--- src/rtl/meatsquare_pkg.sv ---
// rtl/meatsquare_pkg.sv - shared screen geometry, colours and fall-sequencer state encoding
package meatsquare_pkg;

  localparam int SQUARE_SIZE  = 8;
  localparam int SCREEN_W     = 160;
  localparam int SCREEN_H     = 120;
  localparam int PHASE_CYCLES = SQUARE_SIZE * SQUARE_SIZE;

  localparam logic [7:0] MAX_X        = 8'(SCREEN_W - SQUARE_SIZE);
  localparam logic [6:0] MAX_Y        = 7'(SCREEN_H - SQUARE_SIZE);
  localparam logic [2:0] COLOUR_BLACK = 3'b000;

  typedef enum logic [2:0] {
    ST_IDLE,
    ST_DRAW,
    ST_WAIT,
    ST_ERASE,
    ST_MOVE,
    ST_LAND
  } fall_state_t;

  // Sum is formed at 8 bits so a step near the bottom cannot wrap past row 127.
  function automatic logic [6:0] step_y(input logic [6:0] y, input int step);
    logic [7:0] sum;
    sum = {1'b0, y} + 8'(step);
    return (sum > {1'b0, MAX_Y}) ? MAX_Y : sum[6:0];
  endfunction

endpackage

--- src/rtl/pixel_phase_timer.sv ---
// rtl/pixel_phase_timer.sv - holds go for one 64-pixel phase and flags its last cycle
module pixel_phase_timer
  import meatsquare_pkg::*;
(
  input  logic clk,
  input  logic resetn,
  input  logic start,
  output logic go,
  output logic done
);

  logic [5:0] count;
  logic       active;

  always_ff @(posedge clk or negedge resetn) begin
    if (!resetn) begin
      active <= 1'b0;
      count  <= 6'd0;
    end else if (start) begin
      active <= 1'b1;
      count  <= 6'd0;
    end else if (active) begin
      if (count == 6'(PHASE_CYCLES - 1)) begin
        active <= 1'b0;
        count  <= 6'd0;
      end else begin
        count <= count + 6'd1;
      end
    end
  end

  assign go   = active;
  assign done = active && (count == 6'(PHASE_CYCLES - 1));

endmodule

--- src/rtl/square_fall_sequencer.sv ---
// rtl/square_fall_sequencer.sv - drives the 8x8 draw stage through draw/wait/erase/move until the square lands
module square_fall_sequencer
  import meatsquare_pkg::*;
#(
  parameter int         FRAME_TICKS  = 833_333,
  parameter int         FALL_STEP    = 1,
  parameter logic [2:0] ERASE_COLOUR = COLOUR_BLACK
) (
  input  logic       clk,
  input  logic       resetn,
  input  logic       spawn,
  input  logic [7:0] spawn_x,
  input  logic [2:0] spawn_colour,
  input  logic       enable,
  output logic [7:0] X,
  output logic [6:0] Y,
  output logic [2:0] colour,
  output logic       go,
  output logic       busy,
  output logic       landed
);

  localparam int             FW         = (FRAME_TICKS > 1) ? $clog2(FRAME_TICKS) : 1;
  localparam logic [FW-1:0]  FRAME_LAST = FW'(FRAME_TICKS - 1);

  fall_state_t   state, state_nx;
  logic [FW-1:0] frame_cnt;
  logic [2:0]    sq_colour;
  logic          phase_start;
  logic          phase_done;
  logic          frame_end;

  assign frame_end = (state == ST_WAIT) && enable && (frame_cnt == FRAME_LAST);

  pixel_phase_timer u_phase_timer (
    .clk    (clk),
    .resetn (resetn),
    .start  (phase_start),
    .go     (go),
    .done   (phase_done)
  );

  always_ff @(posedge clk or negedge resetn) begin
    if (!resetn) state <= ST_IDLE;
    else         state <= state_nx;
  end

  // The timer is started on the edge that enters DRAW/ERASE so go rises with the state.
  always_comb begin
    state_nx    = state;
    phase_start = 1'b0;
    busy        = (state != ST_IDLE);
    landed      = (state == ST_LAND);
    case (state)
      ST_IDLE: begin
        if (spawn) begin
          state_nx    = ST_DRAW;
          phase_start = 1'b1;
        end
      end
      ST_DRAW: begin
        if (phase_done) state_nx = (Y == MAX_Y) ? ST_LAND : ST_WAIT;
      end
      ST_WAIT: begin
        if (frame_end) begin
          state_nx    = ST_ERASE;
          phase_start = 1'b1;
        end
      end
      ST_ERASE: begin
        if (phase_done) state_nx = ST_MOVE;
      end
      ST_MOVE: begin
        state_nx    = ST_DRAW;
        phase_start = 1'b1;
      end
      ST_LAND: state_nx = ST_IDLE;
      default: state_nx = ST_IDLE;
    endcase
  end

  // X/Y/colour only change on edges where go is low, keeping them stable across each phase.
  always_ff @(posedge clk or negedge resetn) begin
    if (!resetn) begin
      X         <= 8'd0;
      Y         <= 7'd0;
      colour    <= 3'd0;
      sq_colour <= 3'd0;
      frame_cnt <= '0;
    end else begin
      case (state)
        ST_IDLE: begin
          if (spawn) begin
            X         <= (spawn_x > MAX_X) ? MAX_X : spawn_x;
            Y         <= 7'd0;
            sq_colour <= spawn_colour;
            colour    <= spawn_colour;
          end
        end
        ST_WAIT: begin
          if (frame_end) begin
            frame_cnt <= '0;
            colour    <= ERASE_COLOUR;
          end else if (enable) begin
            frame_cnt <= frame_cnt + FW'(1);
          end
        end
        ST_MOVE: begin
          Y      <= step_y(Y, FALL_STEP);
          colour <= sq_colour;
        end
        default: ;
      endcase
    end
  end

endmodule

--- config.mk ---
export PLATFORM = ihp-sg13g2
export DESIGN_NAME = square_fall_sequencer
export DESIGN_NICKNAME = d
export VERILOG_FILES = /design/src/rtl/meatsquare_pkg.sv /design/src/rtl/pixel_phase_timer.sv /design/src/rtl/square_fall_sequencer.sv
export SDC_FILE = /design/constraint.sdc
export NUM_CORES = 1
export LEC_CHECK = 0
export ABC_AREA = 1
export BUFFER_PORTS_ARGS = -buffer_cell sg13g2_buf_4
export CAP_MARGIN = 0
export CORE_ASPECT_RATIO = 0.8
export CORE_MARGIN = 20
export CORE_UTILIZATION = 50
export CTS_CLUSTER_SIZE = 6
export DETAILED_ROUTE_END_ITERATION = 8
export GPL_TIMING_DRIVEN = 0
export PLACE_DENSITY = 0.77
export RECOVER_POWER = 50
export SYNTH_ARGS = -nofsm -noshare
export SYNTH_HDL_FRONTEND = slang
export SYNTH_SLANG_ARGS = --single-unit
--- constraint.sdc ---
create_clock -name clk -period 1.75 [get_ports clk]
set_clock_uncertainty 0.15 [all_clocks]
set_input_delay 0.35 -clock clk [delete_from_list [all_inputs] [get_ports clk]]
set_output_delay 0.35 -clock clk [all_outputs]
set_load 0.02 [all_outputs]
Word-level counts from Yosys, hierarchy flattened
Cells that the tools add are included.
W data, S select, Z words.

word-level totals
  bits in registers = 51
  memory bits (read-only) = 0
  bits in latches = 0
  memory bits (writable) = 0
  input bits = 15
  memories = 0
  output and inout bits = 21
  logic and storage cells = 63

operators by class
  eq/ne operators = 12
  shift-type cells = 0
  multiplexer cells = 24
  multipliers = 0
  bitwise gates (word level) = 0
  reduce and logical (&&, ||, !) cells = 14
  order comparisons = 2
  add/subtract/negate cells = 3
  divide/modulo/power cells = 0

operator list
  cell                     number
  $mux W20                 2
  $mux W3                  7
  $add A20 B1 Y20 const B  1
  $eq A20 B20 Y1 const B   1
  $mux W6                  3
  $pmux W3 S5              1
  $mux W7                  2
  $pmux W7 S2              1
  $pmux W3 S3              1
  $add A7 B1 Y8 const B    1
  $gt A8 B7 Y1 const B     1
  $gt A8 B8 Y1 const B     1
  $mux W8                  1
  $ne A2 B2 Y1 const B     4
  $eq A7 B7 Y1 const B     1
  $add A6 B1 Y6 const B    1
  $eq A3 B2 Y1 const B     2
  $eq A3 B3 Y1 const B     2
  $eq A6 B6 Y1 const B     1
  $reduce_and A2 Y1        3
  $reduce_bool A2 Y1       3
  $reduce_bool A3 Y1       2
  $mux W1                  5
  $reduce_and A4 Y1        1
  5 further kinds          7

Longest topological paths before layout
Gate-level depths: netlist of the first run.

  word-level depth = 6
  mapped depth = 11
  mapped depth without buffers = 11

Cells and area by module
From an unflattened synthesis of the first run, not the netlist that was laid out.

second synthesis, totals
  cell total of the unflattened synthesis = 288
  area total of the unflattened synthesis = 4530.3 um^2

modules (own cells, without submodules)
  module                 area an instance (um^2)  instances  seq. area each (um^2)  cells an instance
  square_fall_sequencer  3927.9                   1          2155.5                 251
  pixel_phase_timer      602.4                    1          342.9                  37

Worst setup path after synthesis of the first run
No wires, ideal clock.

  kind = input port to flip-flop
  start = in enable
  end = reg frame_cnt[19]
  path buffers = 0
  setup slack = -25 ps
  library setup time = 119 ps
  stages on the path = 9
  arrival time = 1506 ps
  required time = 1481 ps
  cell sequence = nand3_1 -> nor3_2 -> nand4_1 -> nor3_2 -> nand4_1 -> nor3_2 -> nand2_2 -> nand2b_2 -> nor2b_2

on the way
  cells in the longest elaborated chain, start to end = 4
  elaborated cells between the ends (all ways) = 5

ends and longest elaborated chain
  element                              RTL line                      source
  start: declaration                   square_fall_sequencer.sv:14   input logic enable,
  $logic_and A1 B1 Y1 (2 in series)    square_fall_sequencer.sv:33   assign frame_end = (state == ST_WAIT) && enable && (frame_cnt == FRAME_LAST);
  $reduce_bool A2 Y1 (no source line)  --
  $reduce_and A2 Y1 (no source line)   --
  end signal: assignment               square_fall_sequencer.sv:105  frame_cnt <= frame_cnt + FW'(1);
  end: declaration                     square_fall_sequencer.sv:27   logic [FW-1:0] frame_cnt;

Several ways; a longest one is shown, not always the timed one.
A chain may end at the register's enable or synchronous reset.

Worst setup path in the final report of the first run
  start = reg state[2]
  end = reg frame_cnt[19]

on the way
  cells in the longest elaborated chain, start to end = 5
  elaborated cells between the ends (all ways) = 6

ends and longest elaborated chain
  element                              RTL line                                                  source
  start: declaration                   square_fall_sequencer.sv:26                               fall_state_t state, state_nx;
  start signal: assignment             square_fall_sequencer.sv:45                               else state <= state_nx;
  $eq A3 B2 Y1 (*)                     square_fall_sequencer.sv:33, square_fall_sequencer.sv:91
  $logic_and A1 B1 Y1 (2 in series)    square_fall_sequencer.sv:33
  $reduce_bool A2 Y1 (no source line)  --
  $reduce_and A2 Y1 (no source line)   --

Mark *: on every way between the ends. The rest lies on a longest branch, timed or not.

==> results of run 1 <==
[what timing repair did]
action	CTS	global route
gates resized for setup	3	12
setup buffers	22	10
gates cloned	0	0
endpoints found under the setup margin	5	11
pin swaps	7	10
hold buffers	0	0
[cell usage in the layout, fill, tap and decap left out, types with 4 or more instances in the layout]
cell type and count:
buf_1 50, nand2_2 4, dfrbpq_1 45, nand3_1 9
nor2_1 43, nor3_1 20, a22oi_1 7, a21oi_1 11
nand4_1 4, o21ai_1 18, mux2_1 4, nand2_1 26
buf_4 28, inv_1 46, nor2b_1 4, dfrbpq_2 6
buf_2 4
[area by class of cell]
| type | count | area, µm² | share of cell area (%) |
|---|---|---|---|
| Clock buffer | 9 | 131 | 2.53 |
| Multi-Input combinational cell | 173 | 1600 | 30.9 |
| Clock inverter | 5 | 27.2 | 0.526 |
| Sequential cell | 51 | 2510 | 48.5 |
| Buffer | 2 | 14.5 | 0.281 |
| Timing Repair Buffer | 71 | 660 | 12.8 |
| Inverter | 42 | 230 | 4.46 |
[routing by layer]
layer / share of wire [%] / GRT usage [%] / wire length [µm] / up-vias
Metal1: - / - / - / 1082
Metal2: 53 / 15.2 / 4150 / 915
Metal3: 45 / 10.6 / 3550 / 37
Metal4: 2.5 / 0 / 196 / 0
Metal5: 0 / 0 / 0 / -
[state kept, by name, indices dropped and copies added (netlist names)]
signal               count
X                        8
Y                        7
colour                   3
state                    3
sq_colour                3
u_phase_timer.go         1
u_phase_timer.count      6
frame_cnt               20
[cells in the mapped netlist, drive strengths merged]
master / instances
nor3: 23
nor4: 3
buf: 2
xnor2: 3
nand2: 30
o21ai: 18
a21oi: 11
and2: 3
nand4: 4
a22oi: 7
xor2: 3
nand3: 9
and3: 1
inv: 42
nor2b: 5
a21o: 1
dfrbpq: 51
mux2: 4
nor2: 45
nand2b: 3
[logic make-up (layout without fill, tap and decap cells)]
logic type | after synthesis | in the layout | share of synthesized area, %
AOI/OAI and AO/OA | 37 | 37 | 8.15
and+or+nand+nor | 126 | 126 | 24.6
buffers and inverters | 44 | 129 | 5.64
xor gates and xnor gates | 6 | 6 | 2.02
DFF | 51 | 51 | 57.9
muxes | 4 | 4 | 1.68
[worst max-delay path by stage]
stage	slack (ns)	from	cells after the start	to
after floorplan	-0.03	enable	9	frame_cnt[19]
after global placement	-0.32	enable	10	frame_cnt[19]
after detailed placement	-0.39	enable	10	frame_cnt[19]
after CTS	0.003	state[2]	10	frame_cnt[19]
after global routing	-0.11	state[2]	12	frame_cnt[19]
final	0.02	state[2]	12	frame_cnt[19]
[worst max-delay path: stages, from the launching register on]
cell	delay [ns]
dfrbpq_2	0.21
nor2_2	0.08
nand3_1	0.12
nor3_2	0.12
nand4_1	0.10
buf_2	0.10
buf_2	0.07
nor3_2	0.10
nand4_1	0.18
nor3_2	0.16
nand3_1	0.13
nand2_1	0.07
nor2b_2	0.03
[per-stage QoR]
stage          utilization [%]  instances  hold slack, ns
5_1_grt                   62.8        353           0.103
6_report                  62.8        353           0.127
2_1_floorplan                -        268           0.112
3_3_place_gp              58.6        303           0.124
3_5_place_dp              59.6        314           0.128
4_1_cts                   63.5        350           0.117
[power by group through the flow]
stage / Combinational [mW] / Sequential, mW / Clock (mW)
3_3_place_gp: 0.0651 / 1.55 / 0
2_1_floorplan: 0.0106 / 1.56 / 0
6_report: 0.0631 / 1.53 / 0.454
4_1_cts: 0.0713 / 1.53 / 0.463
5_1_grt: 0.0685 / 1.53 / 0.506
3_5_place_dp: 0.0710 / 1.55 / 0
==> impl_metrics.json, run 1 <==
{
  "first_pass_iters": 4,
  "grt_pass1_wl_um": 12600,
  "die_area_mm2": 0.0177,
  "route.vias.total": 2034,
  "vdd_ir_drop_max_v": 0.00488,
  "cts_root_buf": "buf_4",
  "p_leak_nw": 218,
  "area_growth_pct": 19.8,
  "yosysSeqAreaShare_pct": 57.9,
  "overflow": 0,
  "rsz0062_at_grt": "yes",
  "worstHoldEndpoint": "X[6]",
  "max_freq_mhz": 577,
  "min_path_type": "primary input to flip-flop",
  "stdcell_area_mm2": 0.00517,
  "cts_tree": "built",
  "fill_cells": 430,
  "p_total_mw": 2.05,
  "syn-num-nets": 283,
  "drive_gt1_share_pct": 14.4,
  "start_util_pct": 52.4,
  "drc": 0,
  "switching_share_pct": 14.4,
  "syn_area_per_cell_um2": 16.1,
  "gp_routability_congestion": 0.502,
  "die_y_um": 123,
  "dp_hpwl_um": 5800,
  "synth_area_leaders": "dfrbpq_1 58%, nor2_1 7.4%, inv_1 5.3%, nand2_1 4.9%, nor3_1 4.2%",
  "placed_cell_area_mm2": 0.00490,
  "grt_pass1_vias": 2109,
  "grt_usage_pct": 6.37,
  "syn_area_mm2": 0.00431,
  "finalSetupViolations": 0,
  "synth-seq-cells": 51,
  "crit_type": "flip-flop to flip-flop",
  "clock_latency_ns": 0.24,
  "cap_violations": 0,
  "crit_path_end_kind": "flip-flop",
  "clockBufferDepth": 2,
  "power_frac_seq_pct": 74.8,
  "drt_iter0_drc": 82,
  "worstPathRequired_ns": 1.73,
  "num_io_pins": 36,
  "power_switching_mw": 0.296,
  "critPathArrivalTime_ns": 1.71,
  "taps": 0,
  "clk_pin_slew_ns": 0.05,
  "max_slew_margin_pct": 89.3,
  "pre_cts_slack_ns": -0.386,
  "rows": 21,
  "htree_levels": 3,
  "cts.sinks": 51,
  "hold_start": "spawn_x[6]",
  "finalWirelength_um": 7890,
  "final_nets": 365,
  "r2r_end": "frame_cnt[19]",
  "grt_antenna_before_repair": 0,
  "diodes": 0,
  "r2r_start": "state[2]",
  "finalCritPeriodShare_pct": 99.0,
  "worst_pin_slew_ns": 0.268,
  "pwr-share-comb_pct": 3.1,
  "cts_buffers": 9,
  "vias_per_cell": 5.76,
  "outcome": "complete, no violations",
  "final.setup.tns_ns": 0,
  "die_x_um": 144,
  "antenna_left": 0,
  "drv_fanout": 0,
  "synth_cell_types": 25,
  "min_path_cells": 3,
  "reg2reg_depth": 12,
  "maxSlewViolCount": 0,
  "synthCells": 268,
  "power_density_mw_per_mm2": 397,
  "wl_per_cell_um": 22.3,
  "power.share.clock_pct": 22.1,
  "fin_crit_ns": 1.73,
  "fin_ws_ns": 0.0169,
  "rrSetupSlack_ns": 0.02,
  "yosysTopAreaCellShare_pct": 57.9,
  "io_buffer_count": 35,
  "worst_setup_path_start_kind": "flip-flop",
  "grt_max_degree": 9,
  "final_hold_viol_count": 0,
  "crit_fanout": 4,
  "core_mm2": 0.00823,
  "synth_area_leader_cell": "dfrbpq_1",
  "intPower_mw": 1.75,
  "ys_warn_count": 1
}
(Power assumes the default switching activity.)
==> inputs of run 2 (changes only) <==
- PLACE_DENSITY: 0.77 -> 0.74
- clock period: 1.75 -> 2.22 ns (I/O delays scaled with it)
==> impl_metrics.json, run 2 (same netlist as run 1, synthesis figures left out) <==
{
  "outcome": "complete, no violations",
  "dr_wl_metal4_um": 79,
  "pre_cts_slack_ns": -0.00667,
  "crit_fanout": 5,
  "wl_per_cell_um": 22.4,
  "crit_type": "flip-flop to flip-flop",
  "gp_routability_congestion": 0.509,
  "grt_antenna_before_repair": 0,
  "worst_pin_slew_ns": 0.348,
  "path_delay_family": "simple AND/OR/NAND/NOR gates",
  "cts_resized": 0,
  "rows": 21,
  "top_register": "frame_cnt",
  "dp_cells": 314,
  "clock_latency_ns": 0.24,
  "crit_buf_inv": 0,
  "power_density_mw_per_mm2": 326,
  "startpoint": "state[0]",
  "max_freq_mhz": 494,
  "clockBufferDepth": 2,
  "wl_metal3_um": 3370,
  "cts_tree": "built",
  "die_x_um": 144,
  "drive_gt1_share_pct": 10.4,
  "worst_setup_path_start_kind": "flip-flop",
  "fin_cells": 328,
  "final_cell_mix": "51 x dfrbpq_1, 47 x inv_1, 44 x nor2_1",
  "rsz0062_at_grt": "no",
  "antenna_left": 0,
  "cp_common_cell": "nor3_2",
  "cts_buffers": 9,
  "drv_fanout": 0,
  "cts_setup_buffers": 0,
  "grt_pass1_vias": 1998,
  "clk_pin_slew_ns": 0.05,
  "finish.utilization_pct": 60.1,
  "fin_crit_ns": 2.02,
  "largest_register_ffs": 20,
  "die_y_um": 123,
  "cts.sinks": 51,
  "finalCritPeriodShare_pct": 91.2,
  "dp_hpwl_um": 5730,
  "p_leak_nw": 226,
  "critPathArrivalTime_ns": 2.00,
  "taps": 0,
  "crit_path_end_kind": "flip-flop",
  "maxSlewViolCount": 0,
  "finalWirelength_um": 7340,
  "core_mm2": 0.00823,
  "cpPeakStageDelay_ns": 0.26,
  "cts_root_buf": "buf_4",
  "overflow": 0,
  "drc": 0,
  "fin_ws_ns": 0.195,
  "num_io_pins": 36,
  "metal2_length_um": 3890,
  "grt_pass1_wl_um": 11700,
  "vias_per_cell": 5.67,
  "first_pass_iters": 4,
  "drt_iter0_drc": 67,
  "hold_buffers": 0,
  "layout_commonest_cell": "dfrbpq_1",
  "max_slew_margin_pct": 86.1,
  "top_regs": "frame_cnt: 20 flops, X: 8 flops, Y: 7 flops",
  "start_util_pct": 52.4,
  "final_hold_viol_count": 0,
  "min_path_type": "flip-flop to flip-flop",
  "grt_usage_pct": 5.95,
  "worstPathRequired_ns": 2.19,
  "die_area_mm2": 0.0177,
  "r2r_start": "state[0]",
  "hold_ws_ns": 0.142,
  "final_nets": 340,
  "hold_start": "frame_cnt[17]",
  "cap_violations": 0,
  "route.vias.total": 1860,
  "area_growth_pct": 14.6,
  "io_buffer_count": 35,
  "htree_levels": 3,
  "finalSetupViolations": 0,
  "vdd_ir_drop_max_v": 0.00323,
  "slowest_stage": "nand4_1",
  "grt_max_degree": 9,
  "diodes": 0,
  "final.setup.tns_ns": 0,
  "worstPathCellList": "nor2_2 -> nand3_1 -> nor3_2 -> nand4_1 -> nor3_2 -> nand4_1 -> nor3_2 -> nand2_2 -> nand2b_2 -> nor2b_2"
}
-- run 2: path summary, 6_finish.rpt --
kind / to / slack (ns) / cells past startpoint
min: frame_cnt[17] / 0.14 / 2
min in group asynchronous: frame_cnt[6] / 0.64 / 3
max reg2reg: frame_cnt[19] / 0.20 / 10
min reg2reg: frame_cnt[17] / 0.14 / 2
max: frame_cnt[19] / 0.20 / 10
max in group asynchronous: u_phase_timer.count[1] / 0.90 / 4
-- run 2: metal layers --
layer | vias to the layer above | share of wire, % | track usage, %
Metal1 | 1032 | - | -
Metal2 | 808 | 53 | 13.6
Metal3 | 20 | 46 | 10.4
Metal4 | 0 | 1.1 | 0
Metal5 | - | 0 | 0
-- run 2: area by class of cell --
| type | instances | area (µm²) |
|---|---|---|
| Fill cell | 458 | 3290 |
| Sequential cell | 51 | 2500 |
| Multi-Input combinational cell | 173 | 1570 |
| Timing Repair Buffer | 46 | 472 |
| Inverter | 42 | 229 |
| Clock buffer | 9 | 131 |
| Clock inverter | 5 | 27.2 |
| Buffer | 2 | 14.5 |
-- run 2: power by group --
part	total (mW)	switching [mW]	internal, mW
logic	0.0500	0.0284	0.0216
registers	1.21	0.00354	1.21
clock network	0.354	0.198	0.156
total	1.61	0.230	1.38
-- run 2: stage by stage --
stage	area [µm²]	power (mW)
2_1_floorplan	4310	1.24
3_3_place_gp	4820	1.28
3_5_place_dp	4900	1.28
4_1_cts	5060	1.63
5_1_grt	4940	1.67
6_report	4940	1.61
-- run 2: tightest hold or removal path: stages, from the launching register on --
cell and delay, ns:
dfrbpq_1 0.18, a21oi_1 0.05, nor2_1 0.03
==> inputs of run 3 (changes only) <==
- CORE_UTILIZATION: 50 -> 35
- CTS_BUF_LIST: not set -> sg13g2_buf_16
- PLACE_DENSITY: 0.74 -> 0.55
==> impl_metrics.json, run 3 (same netlist as run 1, synthesis figures left out) <==
{
  "crit_buf_inv": 2,
  "fill_cells": 702,
  "placed_cell_area_mm2": 0.00490,
  "crit_type": "primary input to flip-flop",
  "vias_per_cell": 5.63,
  "maxSlewViolCount": 0,
  "die_area_mm2": 0.0229,
  "diodes": 0,
  "num_io_pins": 36,
  "worst_pin_slew_ns": 0.299,
  "worstHoldEndpoint": "frame_cnt[17]",
  "r2r_end": "frame_cnt[19]",
  "reg2reg_depth": 11,
  "r2r_start": "state[0]",
  "clock_latency_ns": 0.16,
  "taps": 0,
  "max_freq_mhz": 501,
  "htree_levels": 3,
  "worstPathRequired_ns": 2.11,
  "max_slew_margin_pct": 88.1,
  "largest_register_ffs": 20,
  "intPower_mw": 1.83,
  "start_util_pct": 36.9,
  "fin_ws_ns": 0.224,
  "cts_tree": "built",
  "grt_max_degree": 9,
  "cpPeakStageDelay_ns": 0.22,
  "min_path_type": "flip-flop to flip-flop",
  "final_hold_viol_count": 0,
  "drc": 0,
  "dr_wl_metal4_um": 24,
  "dp_hpwl_um": 5760,
  "io_buffer_count": 35,
  "vdd_ir_drop_max_v": 0.00462,
  "power_switching_mw": 0.301,
  "p_total_mw": 2.13,
  "antenna_left": 0,
  "drt_iter0_drc": 85,
  "drv_fanout": 0,
  "final_nets": 342,
  "crit_path_end_kind": "flip-flop",
  "outcome": "complete, no violations",
  "dp_cells": 314,
  "critPathArrivalTime_ns": 1.89,
  "cts.sinks": 51,
  "pwr-share-comb_pct": 2.3,
  "rsz0062_at_grt": "no",
  "power_frac_seq_pct": 57.1,
  "finalCritPeriodShare_pct": 89.9,
  "switching_share_pct": 14.1,
  "finalSetupViolations": 0,
  "hold_buffers": 0,
  "grt_antenna_before_repair": 0,
  "slowest_stage": "nand4_1",
  "wl_metal3_um": 3590,
  "gp_routability_congestion": 0.497,
  "grt_pass1_vias": 1992,
  "stdcell_area_mm2": 0.00522,
  "layout_commonest_cell": "dfrbpq_1",
  "drive_gt1_share_pct": 9.70,
  "worstPathCellList": "buf_4 -> nand3_1 -> nor3_2 -> nand4_1 -> nor3_2 -> nand4_1 -> buf_2 -> nor3_2 -> nand2_2 -> nand2b_2 -> nor2b_2",
  "grt_pass1_wl_um": 11700,
  "top_register": "frame_cnt",
  "metal2_length_um": 3700,
  "fin_cells": 330,
  "core_mm2": 0.0117,
  "area_growth_pct": 20.9,
  "finish.utilization_pct": 44.6,
  "hold_ws_ns": 0.130,
  "first_pass_iters": 4,
  "hold_start": "frame_cnt[17]",
  "grt_usage_pct": 4.54,
  "path_delay_family": "simple AND/OR/NAND/NOR gates",
  "top_regs": "frame_cnt: 20 flops, X: 8 flops, Y: 7 flops",
  "route.vias.total": 1858,
  "worst_setup_path_start_kind": "primary input",
  "cap_violations": 0,
  "min_path_cells": 2,
  "cts_root_buf": "buf_16",
  "p_leak_nw": 434,
  "final_cell_mix": "51 x dfrbpq_1, 47 x inv_1, 44 x nor2_1",
  "final.setup.tns_ns": 0,
  "overflow": 0,
  "finalWirelength_um": 7310,
  "clk_pin_slew_ns": 0.02,
  "rrSetupSlack_ns": 0.28,
  "clockBufferDepth": 2,
  "cts_resized": 0,
  "rows": 25,
  "crit_fanout": 5,
  "power.share.clock_pct": 40.6,
  "wl_per_cell_um": 22.2,
  "fin_crit_ns": 2.00,
  "power_density_mw_per_mm2": 409,
  "die_x_um": 164,
  "cts_setup_buffers": 0,
  "cts_buffers": 9,
  "die_y_um": 139,
  "pre_cts_slack_ns": -0.0443,
  "cp_common_cell": "nor3_2"
}
[run 3: final cells by class]
class | count | area [µm²] | share of cell area [%]
Clock buffer | 9 | 408 | 7.83
Sequential cell | 51 | 2500 | 47.9
Clock inverter | 5 | 27.2 | 0.522
Buffer | 2 | 14.5 | 0.278
Multi-Input combinational cell | 173 | 1570 | 30.2
Timing Repair Buffer | 48 | 466 | 8.94
Inverter | 42 | 229 | 4.38
[run 3: worst register-to-register path, stage by stage (launching register included)]
cell	delay [ns]
dfrbpq_1	0.20
nor2_2	0.09
nand3_1	0.22
nor3_2	0.19
nand4_1	0.22
nor3_2	0.17
nand4_1	0.13
buf_2	0.11
nor3_2	0.13
nand2_2	0.09
nand2b_2	0.04
nor2b_2	0.09
[run 3: worst max path at each step]
stage / startpoint / end / cells past startpoint
floorplan: enable / frame_cnt[19] / 9
global placement: enable / frame_cnt[19] / 10
detailed placement: enable / frame_cnt[19] / 10
CTS: enable / frame_cnt[19] / 10
global route: enable / frame_cnt[19] / 11
finish: enable / frame_cnt[19] / 11
[run 3: power groups by stage]
stage               Sequential, mW  Clock, mW  Combinational (mW)
floorplan                     1.23          0             0.00838
global placement              1.23          0              0.0525
detailed placement            1.23          0              0.0569
CTS                           1.22      0.880              0.0568
global route                  1.22      0.911              0.0545
finish                        1.22      0.866              0.0497
[run 3: per-layer routing]
layer   share of wire (%)  global-route usage (%)  vias up
Metal2                 51                    10.2      811
Metal3                 49                    8.18       11
Metal4               0.33                       0        0
Metal5                  0                       0        -
Metal1                  -                       -     1036
